===== src/rtl/day_night_sequencer.sv =====
// Day/night fade sequencer: watches the game score, schedules nights and
// steps a 4-bit fade level at a fixed prescaled cadence.
module day_night_sequencer #(
    parameter int unsigned PERIOD      = 700,
    parameter int unsigned DARK_SPAN   = 150,
    parameter int unsigned STEP_CYCLES = 8388608
) (
    input  logic        clk,
    input  logic        rst,
    input  logic        running,
    input  logic [13:0] game_score,
    output logic [3:0]  fade_level,
    output logic        is_night,
    output logic        fading
);

    localparam int unsigned CNT_W = $clog2(STEP_CYCLES);
    localparam logic [CNT_W-1:0] CNT_MAX  = CNT_W'(STEP_CYCLES - 1);
    localparam logic [14:0]      PERIOD_W = 15'(PERIOD);
    localparam logic [15:0]      SPAN_W   = 16'(DARK_SPAN);

    typedef enum logic [1:0] {
        LIGHT    = 2'd0,
        TO_DARK  = 2'd1,
        DARK     = 2'd2,
        TO_LIGHT = 2'd3
    } state_t;

    state_t           state;
    logic [CNT_W-1:0] cnt;
    logic [14:0]      next_dark;
    logic [14:0]      dark_start;
    logic [13:0]      last_score;

    logic             tick_c;
    logic [14:0]      score_c;
    logic [15:0]      dark_end_c;
    logic             onset_c;
    logic             end_c;

    assign tick_c     = (cnt == CNT_MAX);
    assign score_c    = {1'b0, game_score};
    // One bit wider so the night-end threshold cannot wrap.
    assign dark_end_c = {1'b0, dark_start} + SPAN_W;
    assign onset_c    = (state == LIGHT || state == TO_LIGHT) && (score_c >= next_dark);
    assign end_c      = (state == TO_DARK || state == DARK) && ({1'b0, score_c} >= dark_end_c);

    always_ff @(posedge clk or posedge rst) begin
        if (rst) begin
            state      <= LIGHT;
            fade_level <= 4'd0;
            is_night   <= 1'b0;
            fading     <= 1'b0;
            cnt        <= '0;
            next_dark  <= PERIOD_W;
            dark_start <= 15'd0;
            last_score <= 14'd0;
        end else if (running) begin
            last_score <= game_score;
            cnt        <= tick_c ? '0 : cnt + CNT_W'(1);

            if (game_score < last_score) begin
                // Score went backwards: a new game started.
                state      <= LIGHT;
                fade_level <= 4'd0;
                is_night   <= 1'b0;
                fading     <= 1'b0;
                next_dark  <= PERIOD_W;
                dark_start <= 15'd0;
            end else if (onset_c) begin
                state      <= TO_DARK;
                is_night   <= 1'b1;
                fading     <= 1'b1;
                dark_start <= next_dark;
                next_dark  <= next_dark + PERIOD_W;
            end else if (end_c) begin
                state    <= TO_LIGHT;
                is_night <= 1'b0;
                fading   <= 1'b1;
            end else if (tick_c) begin
                // Steps clamp at the rails so a reversed ramp can never wrap.
                case (state)
                    TO_DARK: begin
                        if (fade_level >= 4'd14) begin
                            fade_level <= 4'd15;
                            state      <= DARK;
                            fading     <= 1'b0;
                        end else begin
                            fade_level <= fade_level + 4'd1;
                        end
                    end
                    TO_LIGHT: begin
                        if (fade_level <= 4'd1) begin
                            fade_level <= 4'd0;
                            state      <= LIGHT;
                            fading     <= 1'b0;
                        end else begin
                            fade_level <= fade_level - 4'd1;
                        end
                    end
                    default: ;
                endcase
            end
        end
    end

endmodule

===== config.mk =====
export PLATFORM = asap7
export DESIGN_NAME = day_night_sequencer
export DESIGN_NICKNAME = d
export VERILOG_FILES = /design/src/rtl/day_night_sequencer.sv
export SDC_FILE = /design/constraint.sdc
export NUM_CORES = 1
export LEC_CHECK = 0
export CAP_MARGIN = 20
export CORE_AREA = 0.5 0.5 12.4 24.3
export CORNER = BC
export DETAILED_ROUTE_END_ITERATION = 6
export DIE_AREA = 0 0 12.9 24.8
export DONT_BUFFER_PORTS = 1
export PLACE_DENSITY = 0.46
export SLEW_MARGIN = 20
export SYNTH_ARGS = -nofsm -noshare
export SYNTH_HDL_FRONTEND = slang
export SYNTH_SLANG_ARGS = --single-unit

===== constraint.sdc =====
# times in ps, capacitances in fF
create_clock -name clk -period 460 [get_ports clk]
set_input_delay 23 -clock clk [delete_from_list [all_inputs] [get_ports clk]]
set_output_delay 23 -clock clk [all_outputs]
set_load 0.5 [all_outputs]

Word level (Yosys, flattened, before mapping)

Cells that the tools add are included.
Widths: inputs -> output; s select.

Bits in registers: 75
Input bits: 17
Output and inout port bits: 6
Logic and storage cells: 70

Add/sub/neg operators: 5
Order comparisons: 5
Equality and inequality tests: 8
Multiplexer cells: 29
Reductions and logical operators: 15

Operators by type and width:

| cell                   | count |
|---|---|
| $mux 15                | 4 |
| $mux 4                 | 6 |
| $add 23x1->23 const B  | 1 |
| $eq 23x23->1 const B   | 1 |
| $mux 23                | 1 |
| $add 15x8->16 const B  | 1 |
| $ge 14x16->1           | 1 |
| $add 15x10->15 const B | 1 |
| $ge 14x15->1           | 1 |
| $lt 14x14->1           | 1 |
| $mux 2                 | 6 |
| $ne 5x3->1 const B     | 2 |
| $reduce_and 5->1       | 2 |
| $mux 1                 | 9 |
| $pmux 4 s2             | 1 |
| $reduce_bool 3->1      | 2 |
| $reduce_bool 5->1      | 1 |
| $add 4x1->4 const B    | 1 |
| $eq 2x2->1 const B     | 2 |
| $ge 4x4->1 const B     | 1 |
| $le 4x1->1 const B     | 1 |
| $ne 2x1->1 const B     | 2 |
| $pmux 2 s2             | 1 |
| $reduce_and 2->1       | 2 |
| other kinds (8)        | 11 |

Longest topological paths before layout

Gate-level depths: netlist of the first run.

Depth in word-level cells: 7
Depth in mapped cells: 12
Mapped depth without buffers: 9

Worst setup path after synthesis of the first run

No wires, ideal clock.

Path kind: reg-to-reg
Start point: register dark_start[7]
End point: register fade_level[3]
Setup time: 14.6 ps
Arrival: 293.3 ps
Required time: 445.4 ps
Slack: 152.0 ps
Stages on the path, launching flop included: 11
Buffers on the path: 1
Clock period less this slack: 308.0 ps
Cells stage by stage: DFFASRHQNx1 -> OA211x2 -> BUFx6f -> OR4x2 -> OR3x1 -> OA211x2 -> OA211x2 -> AOI22x1 -> AO21x1 -> AND4x2 -> AO21x2

Longest elaborated chain between the ends: 5

Ends and longest elaborated chain:

| item                              | RTL line | RTL |
|---|---|---|
| from (decl)                       | 32       | `logic [14:0] dark_start;` |
| from (signal assigned)            | 74       | `dark_start <= next_dark;` |
| $add 15x8->16                     | 44       | `assign dark_end_c = {1'b0, dark_start} + SPAN_W;` |
| $ge 14x16->1                      | 46       | `assign end_c = (state == TO_DARK \|\| state == DARK) && ({1'b0, score_c} >= dark_end_c);` |
| $logic_and 1x1->1                 | 46       |  |
| $ne 2x1->1 (no source line)       | n/a      |  |
| $reduce_and 5->1 (no source line) | n/a      |  |
| to (signal assigned)              | 89       | `fade_level <= fade_level + 4'd1;` |
| to (signal assigned)              | 98       | `fade_level <= fade_level - 4'd1;` |
| to (decl)                         | 12       | `output logic [3:0] fade_level,` |

No other way between the ends.
A chain may end at the register's enable or synchronous reset.

Worst setup path in the final report of the first run

Start point: register next_dark[5]
End point: register next_dark[9]

Longest elaborated chain between the ends: 4
Elaborated cells between the ends (all ways): 7
Classes of those cells: add/sub: 1; order compare: 1; mux: 2; reduce/logical: 3

Ends and longest elaborated chain:

| item                               | RTL line | RTL |
|---|---|---|
| from (decl)                        | 31       | `logic [14:0] next_dark;` |
| from (signal assigned)             | 75       | `next_dark <= next_dark + PERIOD_W;` |
| $ge 14x15->1                       | 45       | `assign onset_c = (state == LIGHT \|\| state == TO_LIGHT) && (score_c >= next_dark);` |
| $logic_and 1x1->1                  | 45       |  |
| $reduce_bool 2->1 (no source line) | n/a      |  |
| $reduce_and 2->1 (no source line)  | n/a      |  |

Several ways; a longest one is shown, not always the timed one. The select of a mux whose other input is x is not followed.

==> flow_metrics.tcl, run 1 <==
set metrics [dict create \
    max_freq_mhz 2928 \
    hold_path_class "input port to flip-flop" \
    outcome "finished clean" \
    grt_usage_pct 5.584 \
    wl_m2_um 605 \
    start_kind "flip-flop" \
    place_congestion 0.5206 \
    p_sw_uw 388.0 \
    leakagePower_uw 0.03954 \
    dr_total_vias 4728 \
    hold_buffers 29 \
    cts_tree "done" \
    yosysTopAreaCell "DFFASRHQNx1" \
    grt_max_degree 54 \
    layout.nets 575 \
    drc_errors 0 \
    grt_pass1_vias 4285 \
    insertion_delay_ps 42 \
    maxCapViolCount 0 \
    wl_m4_um 73 \
    synth.area.top_cells "DFFASRHQNx1 39%, OA21x2 5.2%, XOR2x2 5.1%" \
    cts_resized 0 \
    p_sw_share_pct 38.15 \
    tns_ps 0 \
    synth-seq-cells 70 \
    fin_crit_sh_pct 74.24 \
    path_delay_family "compound AO/OA/AOI/OAI gates" \
    cp_cell_sequence "OA22x2 -> AO221x1 -> OA211x2 -> OA211x2 -> OAI21x1 -> OR3x1 -> OA21x2 -> OA21x2" \
    io_pins 23 \
    yosys_warnings 1 \
    synth.most_common_cell "DFFASRHQNx1" \
    num_rows 88 \
    synth.top_cell.area_share_pct 38.56 \
    h-tree-depth 3 \
    async_flop_share_pct 100.0 \
    intPower_uw 629.0 \
    gr-total-overflow 0 \
    p_seq_share_pct 38.1 \
    drt-total-wl_um 1420 \
    critPathRequiredTime_ps 487 \
    slew-limit-headroom_pct 39.37 \
    crit_slowest_cell "OR3x1" \
    area_growth_syn_to_layout_pct 14.75 \
    min_period_ps 341.5 \
    syn_avg_cell_area_um2 0.1425 \
    hold_viol 0 \
    hpwl_um 963.7 \
    wl_per_cell_um 1.922 \
    netlist_instances 483 \
    hold_ws_ps 5.237 \
    peakVddDrop_mv 2.463 \
    fin_cells 739 \
    route.m3.wl_um 712 \
    place_ws_ps 124.0 \
    powerDensity_nw_per_um2 12880 \
    numCtsBuffers 9 \
    viasPerCell 6.398 \
    initial_core_util_pct 24.49 \
    slew_viol_final 0 \
    clockBufferDepth 2 \
    ant_nets 0 \
    post_cts.repair.setup_buffers 0 \
    drive_gt1_share_pct 35.17 \
    dp_cells 694 \
    path_buf_inv 0 \
    slowest_delay_ps 73 \
    die_area_um2 319.9 \
    cp.arrival_ps 369 \
    setup_violations 0 \
    cts.sinks 70 \
    path_class "flip-flop to flip-flop" \
    num_antenna_cells 0 \
    rsz0062_at_grt "no" \
    clockPowerShare_pct 21.3 \
    synth_cell_types 40 \
    core_area_um2 281.0 \
    first_pass_iters 4 \
    root_buffer "BUFx8" \
    die_x_um 12.90 \
    crit_fanout 20 \
    fin_skew_ps 2.669 \
    drt-initial-drc-count 106 \
    yosysSeqAreaShare_pct 38.56 \
    synthTopCellsByCount "70 x DFFASRHQNx1, 35 x OA21x2, 34 x AO21x1, 31 x BUFx2, 31 x INVx1" \
    power_frac_comb_pct 40.6 \
    crit_path_end_kind "flip-flop" \
    port_buffers 0 \
    die_y_um 24.80 \
    grt_first_pass_wirelength_um 2234 \
    synth-main-ff-cell "DFFASRHQNx1" \
    worst_pin_slew_ps 194.0 \
    clk_pin_slew_ps 13 \
    fin_ws_ps 118.5 \
    netlist_area_um2 68.82 \
    fillers 1318 \
]
-- power groups by stage --
stage	Combinational, uW	Clock, uW	Sequential (uW)
2_1_floorplan	435	0	346
3_3_place_gp	404	0	393
3_5_place_dp	405	0	393
4_1_cts	413	222	389
5_1_grt	434	229	395
6_report	413	217	387
-- cells in the final DEF, fill, tap and decap left out, types with 22 or more instances in the layout --
cell / synthesis / final
NAND2x1: 25 / 25
DFFASRHQNx1: 70 / 70
OR3x1: 26 / 26
BUFx2: 31 / 30
AO21x1: 34 / 34
OA21x2: 35 / 35
XOR2x2: 22 / 22
INVx1: 31 / 30
TIEHIx1: 1 / 70
AND2x2: 24 / 24
-- worst reg2reg max path, delay by kind of cell (launching register included) --
| family | cells | stage delay, ps |
|---|---|---|
| simple gates | 1 | 73 |
| flops | 1 | 63 |
| compound gates | 7 | 190 |
-- state kept, by name (all words and copies together) (netlist names) --
signal / count
cnt: 23
last_score: 14
dark_start: 13
next_dark: 13
fade_level: 4
state: 2
is_night: 1
-- layer usage --
layer / vias to the layer above / share of wire, % / global-route usage (%)
M3: 133 / 50 / 10.95
M1: 1795 / - / -
M5: 0 / 2.0 / 1.532
M2: 2779 / 43 / 13.36
M4: 21 / 5.1 / 1.503
M7: - / 0 / 0
M6: 0 / 0 / 0
-- cells by family (layout without fill, tap and decap cells) --
kind of cell,Yosys count,in the layout,synth area share (%)
fa+ha+maj,7,7,1.335
compound gates,158,158,26.17
buf+inv,67,78,5.975
simple gates,143,143,19.26
other cells,1,70,0.06356
flops,70,70,38.56
xor+xnor,37,37,8.644
-- final timing paths --
path | cells after the start | slack, ps | end | startpoint
max | 8 | 118 | next_dark[9] | next_dark[5]
min | 2 | 5 | cnt[0] | running
max reg2reg | 8 | 118 | next_dark[9] | next_dark[5]
min reg2reg | 1 | 47 | next_dark[3] | next_dark[3]
max in group asynchronous | 2 | 365 | dark_start[12] | rst
min in group asynchronous | 1 | 8 | cnt[11] | rst
-- per-stage QoR --
step	total power, uW	cell area (um2)	utilization (%)
2_1_floorplan	781.4	71.84	-
6_report	1017	78.97	28.10
5_1_grt	1058	78.97	28.10
4_1_cts	1024	78.97	28.10
3_5_place_dp	798.3	74.40	26.48
3_3_place_gp	796.6	74.40	26.48
-- final cells by class --
class                   instances  area, um2  area share, %
repair buffers                 31      2.289          2.899
clock buffers                  12      2.114          2.677
flip-flops and latches         70      26.54          33.60
well taps                     176      5.132          6.499
multi-input cells             345      38.13          48.28
clock inverters                 4     0.3353         0.4247
tie cells                      70      3.062          3.877
inverters                      31      1.371          1.736
Power figures use the tool's default switching activity.
==> run 2: changes to the inputs <==
--- a/config.mk
+++ b/config.mk
@@ -11,7 +11,7 @@
 export DETAILED_ROUTE_END_ITERATION = 6
 export DIE_AREA = 0 0 12.9 24.8
 export DONT_BUFFER_PORTS = 1
-export PLACE_DENSITY = 0.46
+export PLACE_DENSITY = 0.48
 export SLEW_MARGIN = 20
 export SYNTH_ARGS = -nofsm -noshare
 export SYNTH_HDL_FRONTEND = slang
==> constraint.sdc (replaced) <==
# times in ps, capacitances in fF
create_clock -name clk -period 300 [get_ports clk]
set_input_delay 15 -clock clk [delete_from_list [all_inputs] [get_ports clk]]
set_output_delay 15 -clock clk [all_outputs]
set_load 0.5 [all_outputs]
==> run 2 against run 1 <==
Effect of this change:
- cell area rose by 4.6%
- sequential share of layout area is 1.5 points lower
- first-iteration DRC count shrank 47%
- worst hold slack got worse by 3.7 ps
- global-route usage grew 0.27 points
- maximum frequency is 17% higher
- die area unchanged
- utilization is 1.3 points higher
- non-clock buffer count up 41
- critical path depth up 1
==> flow_metrics.tcl, run 2 (synthesis results as in run 1) <==
set metrics [dict create \
    path_class "flip-flop to flip-flop" \
    place_congestion 0.5097 \
    route.m3.wl_um 740 \
    max_freq_mhz 3421 \
    first_pass_iters 3 \
    reg2reg_slack_ps 8 \
    rr_startpoint "dark_start[7]" \
    leakagePower_uw 0.04312 \
    outcome "finished clean" \
    fin_crit_sh_pct 97.44 \
    grt_usage_pct 5.852 \
    die_x_um 12.90 \
    core_area_um2 281.0 \
    largest_reg_flops 23 \
    cp_cell_sequence "OA211x2 -> OR4x2 -> OR3x1 -> OA211x2 -> OA211x2 -> AOI22x1 -> AO21x1 -> AND4x2 -> AO21x2" \
    grt_pass1_vias 4430 \
    hpwl_um 1011 \
    area_growth_syn_to_layout_pct 20.02 \
    endpoint "fade_level[3]" \
    layout_common_cells "70 x DFFASRHQNx1, 70 x TIEHIx1, 45 x BUFx2" \
    critPathRequiredTime_ps 327 \
    dr_total_vias 4901 \
    ant_nets 0 \
    fin_skew_ps 2.729 \
    peakVddDrop_mv 4.915 \
    hold_viol 0 \
    worstReg2RegEnd "fade_level[3]" \
    port_buffers 0 \
    layout.nets 616 \
    num_rows 88 \
    final_area_um2 82.60 \
    rsz0062_at_grt "no" \
    worst_pin_slew_ps 160.0 \
    cts.sinks 70 \
    slew-limit-headroom_pct 50.00 \
    gr-total-overflow 0 \
    clk_pin_slew_ps 12 \
    fillers 1349 \
    dp_cells 719 \
    wl_m4_um 78 \
    top_regs "cnt: 23 flops, last_score: 14 flops" \
    slew_viol_final 0 \
    drt-total-wl_um 1466 \
    clockBufferDepth 2 \
    hold_path_class "input port to flip-flop" \
    numCtsBuffers 9 \
    path_common_cell "OA211x2" \
    die_area_um2 319.9 \
    cts_tree "done" \
    cp.arrival_ps 320 \
    wl_m2_um 621 \
    drive_gt1_share_pct 39.57 \
    drc_errors 0 \
    drt-initial-drc-count 56 \
    die_y_um 24.80 \
    num_antenna_cells 0 \
    grt_first_pass_wirelength_um 2330 \
    wl_per_cell_um 1.879 \
    dpl_cell_area_um2 76.65 \
    crit_path_end_kind "flip-flop" \
    initial_core_util_pct 24.49 \
    regMostFlops "cnt" \
    r2r_cells 9 \
    io_pins 23 \
    fin_cells 780 \
    h-tree-depth 3 \
    setup_violations 0 \
    start_kind "flip-flop" \
    crit_start "dark_start[7]" \
    min_period_ps 292.3 \
    crit_fanout 6 \
    powerDensity_nw_per_um2 19980 \
    viasPerCell 6.283 \
    maxCapViolCount 0 \
    root_buffer "BUFx8" \
    crit_slowest_cell "DFFASRHQNx1" \
    grt_max_degree 46 \
    insertion_delay_ps 42 \
    slowest_delay_ps 45 \
]
## run 2: cell types whose count changed in the layout (fill, tap and decap cells not counted)
cell    previous run  this run
INVx3              1         0
BUFx3              2        26
INVx4              3         2
BUFx2             30        45
INVx5              0         1
BUFx6f             0         1
BUFx8              9        11
## run 2: critical path, delay by kind of cell, from the launching register on
kind            cells  cell delay (ps)
simple gates        3               95
flops               1               45
compound gates      6              135
## run 2: what timing repair did
| item | 4_1_cts | 5_1_grt |
|---|---|---|
| hold buffers | 45 | 0 |
| gates resized for setup | 0 | 0 |
| setup buffers | 0 | 0 |
| endpoints found under the hold margin | 32 | 0 |
## run 2: per-stage QoR
stage	setup TNS, ps	hold WS [ps]	setup WS, ps	utilization [%]	total power, uW
floorplan	-13.99	19.43	-3.497	-	1198
global placement	0	19.66	16.13	27.28	1277
detailed placement	0	19.66	12.36	27.28	1281
CTS	0	0.2451	8.628	29.40	1661
global route	0	0.1154	0.9171	29.40	1713
finish	0	1.512	7.685	29.40	1651
## run 2: power by group
group          total (uW)  internal, uW  switching [uW]
Clock                 359           216             143
Combinational         730           391             338
Sequential            562           432             130
## run 2: layout make-up
class | instances | area (um2) | share of cell area (%)
Sequential cell | 70 | 26.54 | 32.13
Tie cell | 70 | 3.062 | 3.707
Inverter | 31 | 1.371 | 1.659
Multi-Input combinational cell | 345 | 38.13 | 46.16
Tap cell | 176 | 5.132 | 6.214
Clock buffer | 13 | 2.391 | 2.895
Clock inverter | 3 | 0.2770 | 0.3354
Timing Repair Buffer | 72 | 5.701 | 6.902
## run 2: routing by layer
metal	global-route usage [%]	vias to the layer above	part of all wire, %
M7	0	-	0
M3	11.58	170	50
M5	1.608	0	1.7
M1	-	1878	-
M2	13.93	2832	42
M6	0	0	0
M4	1.515	21	5.3
## run 2: worst min-delay path by stage
stage	start	endpoint	slack, ps	cells after the start
5_1_grt	game_score[8]	last_score[8]	0.1	3
3_5_place_dp	game_score[0]	last_score[0]	20	1
3_3_place_gp	game_score[0]	last_score[0]	20	1
4_1_cts	game_score[8]	last_score[8]	0.2	3
2_1_floorplan	game_score[0]	last_score[0]	19	1
6_report	game_score[8]	last_score[8]	2	3
==> run 3: changes to the inputs <==
--- a/config.mk
+++ b/config.mk
@@ -11,7 +11,7 @@
 export DETAILED_ROUTE_END_ITERATION = 6
 export DIE_AREA = 0 0 12.9 24.8
 export DONT_BUFFER_PORTS = 1
-export PLACE_DENSITY = 0.48
+export PLACE_DENSITY = 0.46
 export SLEW_MARGIN = 20
 export SYNTH_ARGS = -nofsm -noshare
 export SYNTH_HDL_FRONTEND = slang
==> constraint.sdc (replaced) <==
# times in ps, capacitances in fF
create_clock -name clk -period 350 [get_ports clk]
set_input_delay 17.5 -clock clk [delete_from_list [all_inputs] [get_ports clk]]
set_output_delay 17.5 -clock clk [all_outputs]
set_load 0.5 [all_outputs]
==> run 3 against run 2 <==
Effect of this change:
- maximum frequency down 6.9%
- cell count down 2.8%
- critical path depth is the same
- total power is 17% lower
- via count fell by 2.3%
==> flow_metrics.tcl, run 3 (synthesis results as in run 1) <==
set metrics [dict create \
    outcome "finished clean" \
    cts_tree "done" \
    drc_errors 0 \
    ant_nets 0 \
    grt_usage_pct 5.789 \
    numCtsBuffers 9 \
    route.m3.wl_um 726 \
    grt_first_pass_wirelength_um 2319 \
    crit_path_end_kind "flip-flop" \
    place_ws_ps 41.85 \
    rr_startpoint "dark_start[4]" \
    hold_viol 0 \
    regMostFlops "cnt" \
    area_growth_syn_to_layout_pct 17.33 \
    critPathRequiredTime_ps 378 \
    core_area_um2 281.0 \
    clk_pin_slew_ps 13 \
    power_uw 1367 \
    wl_m4_um 87 \
    die_y_um 24.80 \
    largest_reg_flops 23 \
    start_kind "flip-flop" \
    num_antenna_cells 0 \
    max_freq_mhz 3185 \
    wl_m2_um 605 \
    die_area_um2 319.9 \
    crit_start "dark_start[4]" \
    grt_max_degree 38 \
    reg2reg_slack_ps 36 \
    cp.arrival_ps 342 \
    r2r_cells 9 \
    io_pins 23 \
    path_class "flip-flop to flip-flop" \
    hp-start "game_score[12]" \
    port_buffers 0 \
    hpwl_um 978.5 \
    tns_ps 0 \
    insertion_delay_ps 42 \
    final_area_um2 80.74 \
    top_regs "cnt: 23 flops, last_score: 14 flops" \
    first_pass_iters 4 \
    layout.nets 594 \
    slew_viol_final 0 \
    min_period_ps 314.0 \
    rsz0062_at_grt "no" \
    maxCapViolCount 0 \
    grt_pass1_vias 4451 \
    dr_total_vias 4790 \
    h-tree-depth 3 \
    hold_path_class "input port to flip-flop" \
    worstReg2RegEnd "fade_level[3]" \
    fin_util_pct 28.74 \
    num_rows 88 \
    cts.sinks 70 \
    grtUsagem2_pct 13.73 \
    drt-initial-drc-count 82 \
    layout_common_cells "70 x DFFASRHQNx1, 70 x TIEHIx1, 39 x BUFx2" \
    fin_skew_ps 3.167 \
    cts_resized 0 \
    peakVddDrop_mv 4.318 \
    worst_pin_slew_ps 160.4 \
    root_buffer "BUFx8" \
    fin_ws_ps 35.98 \
    min_to "last_score[12]" \
    min_path_cells 3 \
    m3_usage_pct 11.59 \
    setup_violations 0 \
    gr-total-overflow 0 \
    powerDensity_nw_per_um2 16930 \
    m4_usage_pct 1.566 \
    drive_gt1_share_pct 37.29 \
    dpl_cell_area_um2 75.19 \
    wl_per_cell_um 1.902 \
    initial_core_util_pct 24.49 \
    leakagePower_uw 0.04091 \
    place_congestion 0.5161 \
    crit_fanout 6 \
    fin_crit_sh_pct 89.72 \
    grt_busiest_layer "M2" \
    slew-limit-headroom_pct 49.86 \
    clockBufferDepth 2 \
    die_x_um 12.90 \
    viasPerCell 6.319 \
    drt-total-wl_um 1442 \
]
==> run 3: how the worst max path moves through the flow <==
stage,endpoint,slack (ps),depth (start not counted)
after floorplan,fade_level[3],42,10
final,fade_level[3],36,9
after CTS,fade_level[3],40,9
after global placement,fade_level[3],44,9
after detailed placement,fade_level[3],42,9
after global routing,fade_level[3],30,9
==> run 3: power breakdown <==
group | total [uW] | internal, uW | leakage, uW | switching, uW
clock | 293 | 164 | 0.00218 | 129
combinational | 580 | 309 | 0.0307 | 270
sequential | 494 | 370 | 0.00806 | 124
==> run 3: timing repair <==
item / in CTS / in global routing
endpoints found under the hold margin: 45 / 3
hold buffers: 36 / 3
setup buffers: 0 / 0
==> run 3: critical path, cell delays in order, from the launching register on <==
cell and delay [ps]:
DFFASRHQNx1 51, OA211x2 41, OR4x2 42, OR3x1 22, OA211x2 25, OA211x2 28, AOI22x1 17, AO21x1 22
AND4x2 31, AO21x2 17
==> run 3: layout make-up <==
type / instances / area (um2)
fill: 1332 / 200.2
inverter: 31 / 1.371
clock buffer: 11 / 2.041
multi-input combinational: 345 / 38.13
tie: 70 / 3.062
tap: 176 / 5.132
clock inverter: 5 / 0.6707
sequential: 70 / 26.54
timing repair buffer: 50 / 3.805
==> run 3: stage by stage <==
step           hold WS [ps]  std cells
6_report              1.868        758
5_1_grt              0.3061        758
4_1_cts              0.1128        755
3_5_place_dp          22.14        703
3_3_place_gp          22.18        703
2_1_floorplan         21.93        552
==> run 3: per-layer routing <==
| metal | vias to the layer above | part of all wire, % |
|---|---|---|
| M2 | 2768 | 42 |
| M4 | 15 | 6.0 |
| M3 | 173 | 50 |
| M6 | 0 | 0 |
| M7 | - | 0 |
| M1 | 1834 | - |
| M5 | 0 | 1.6 |
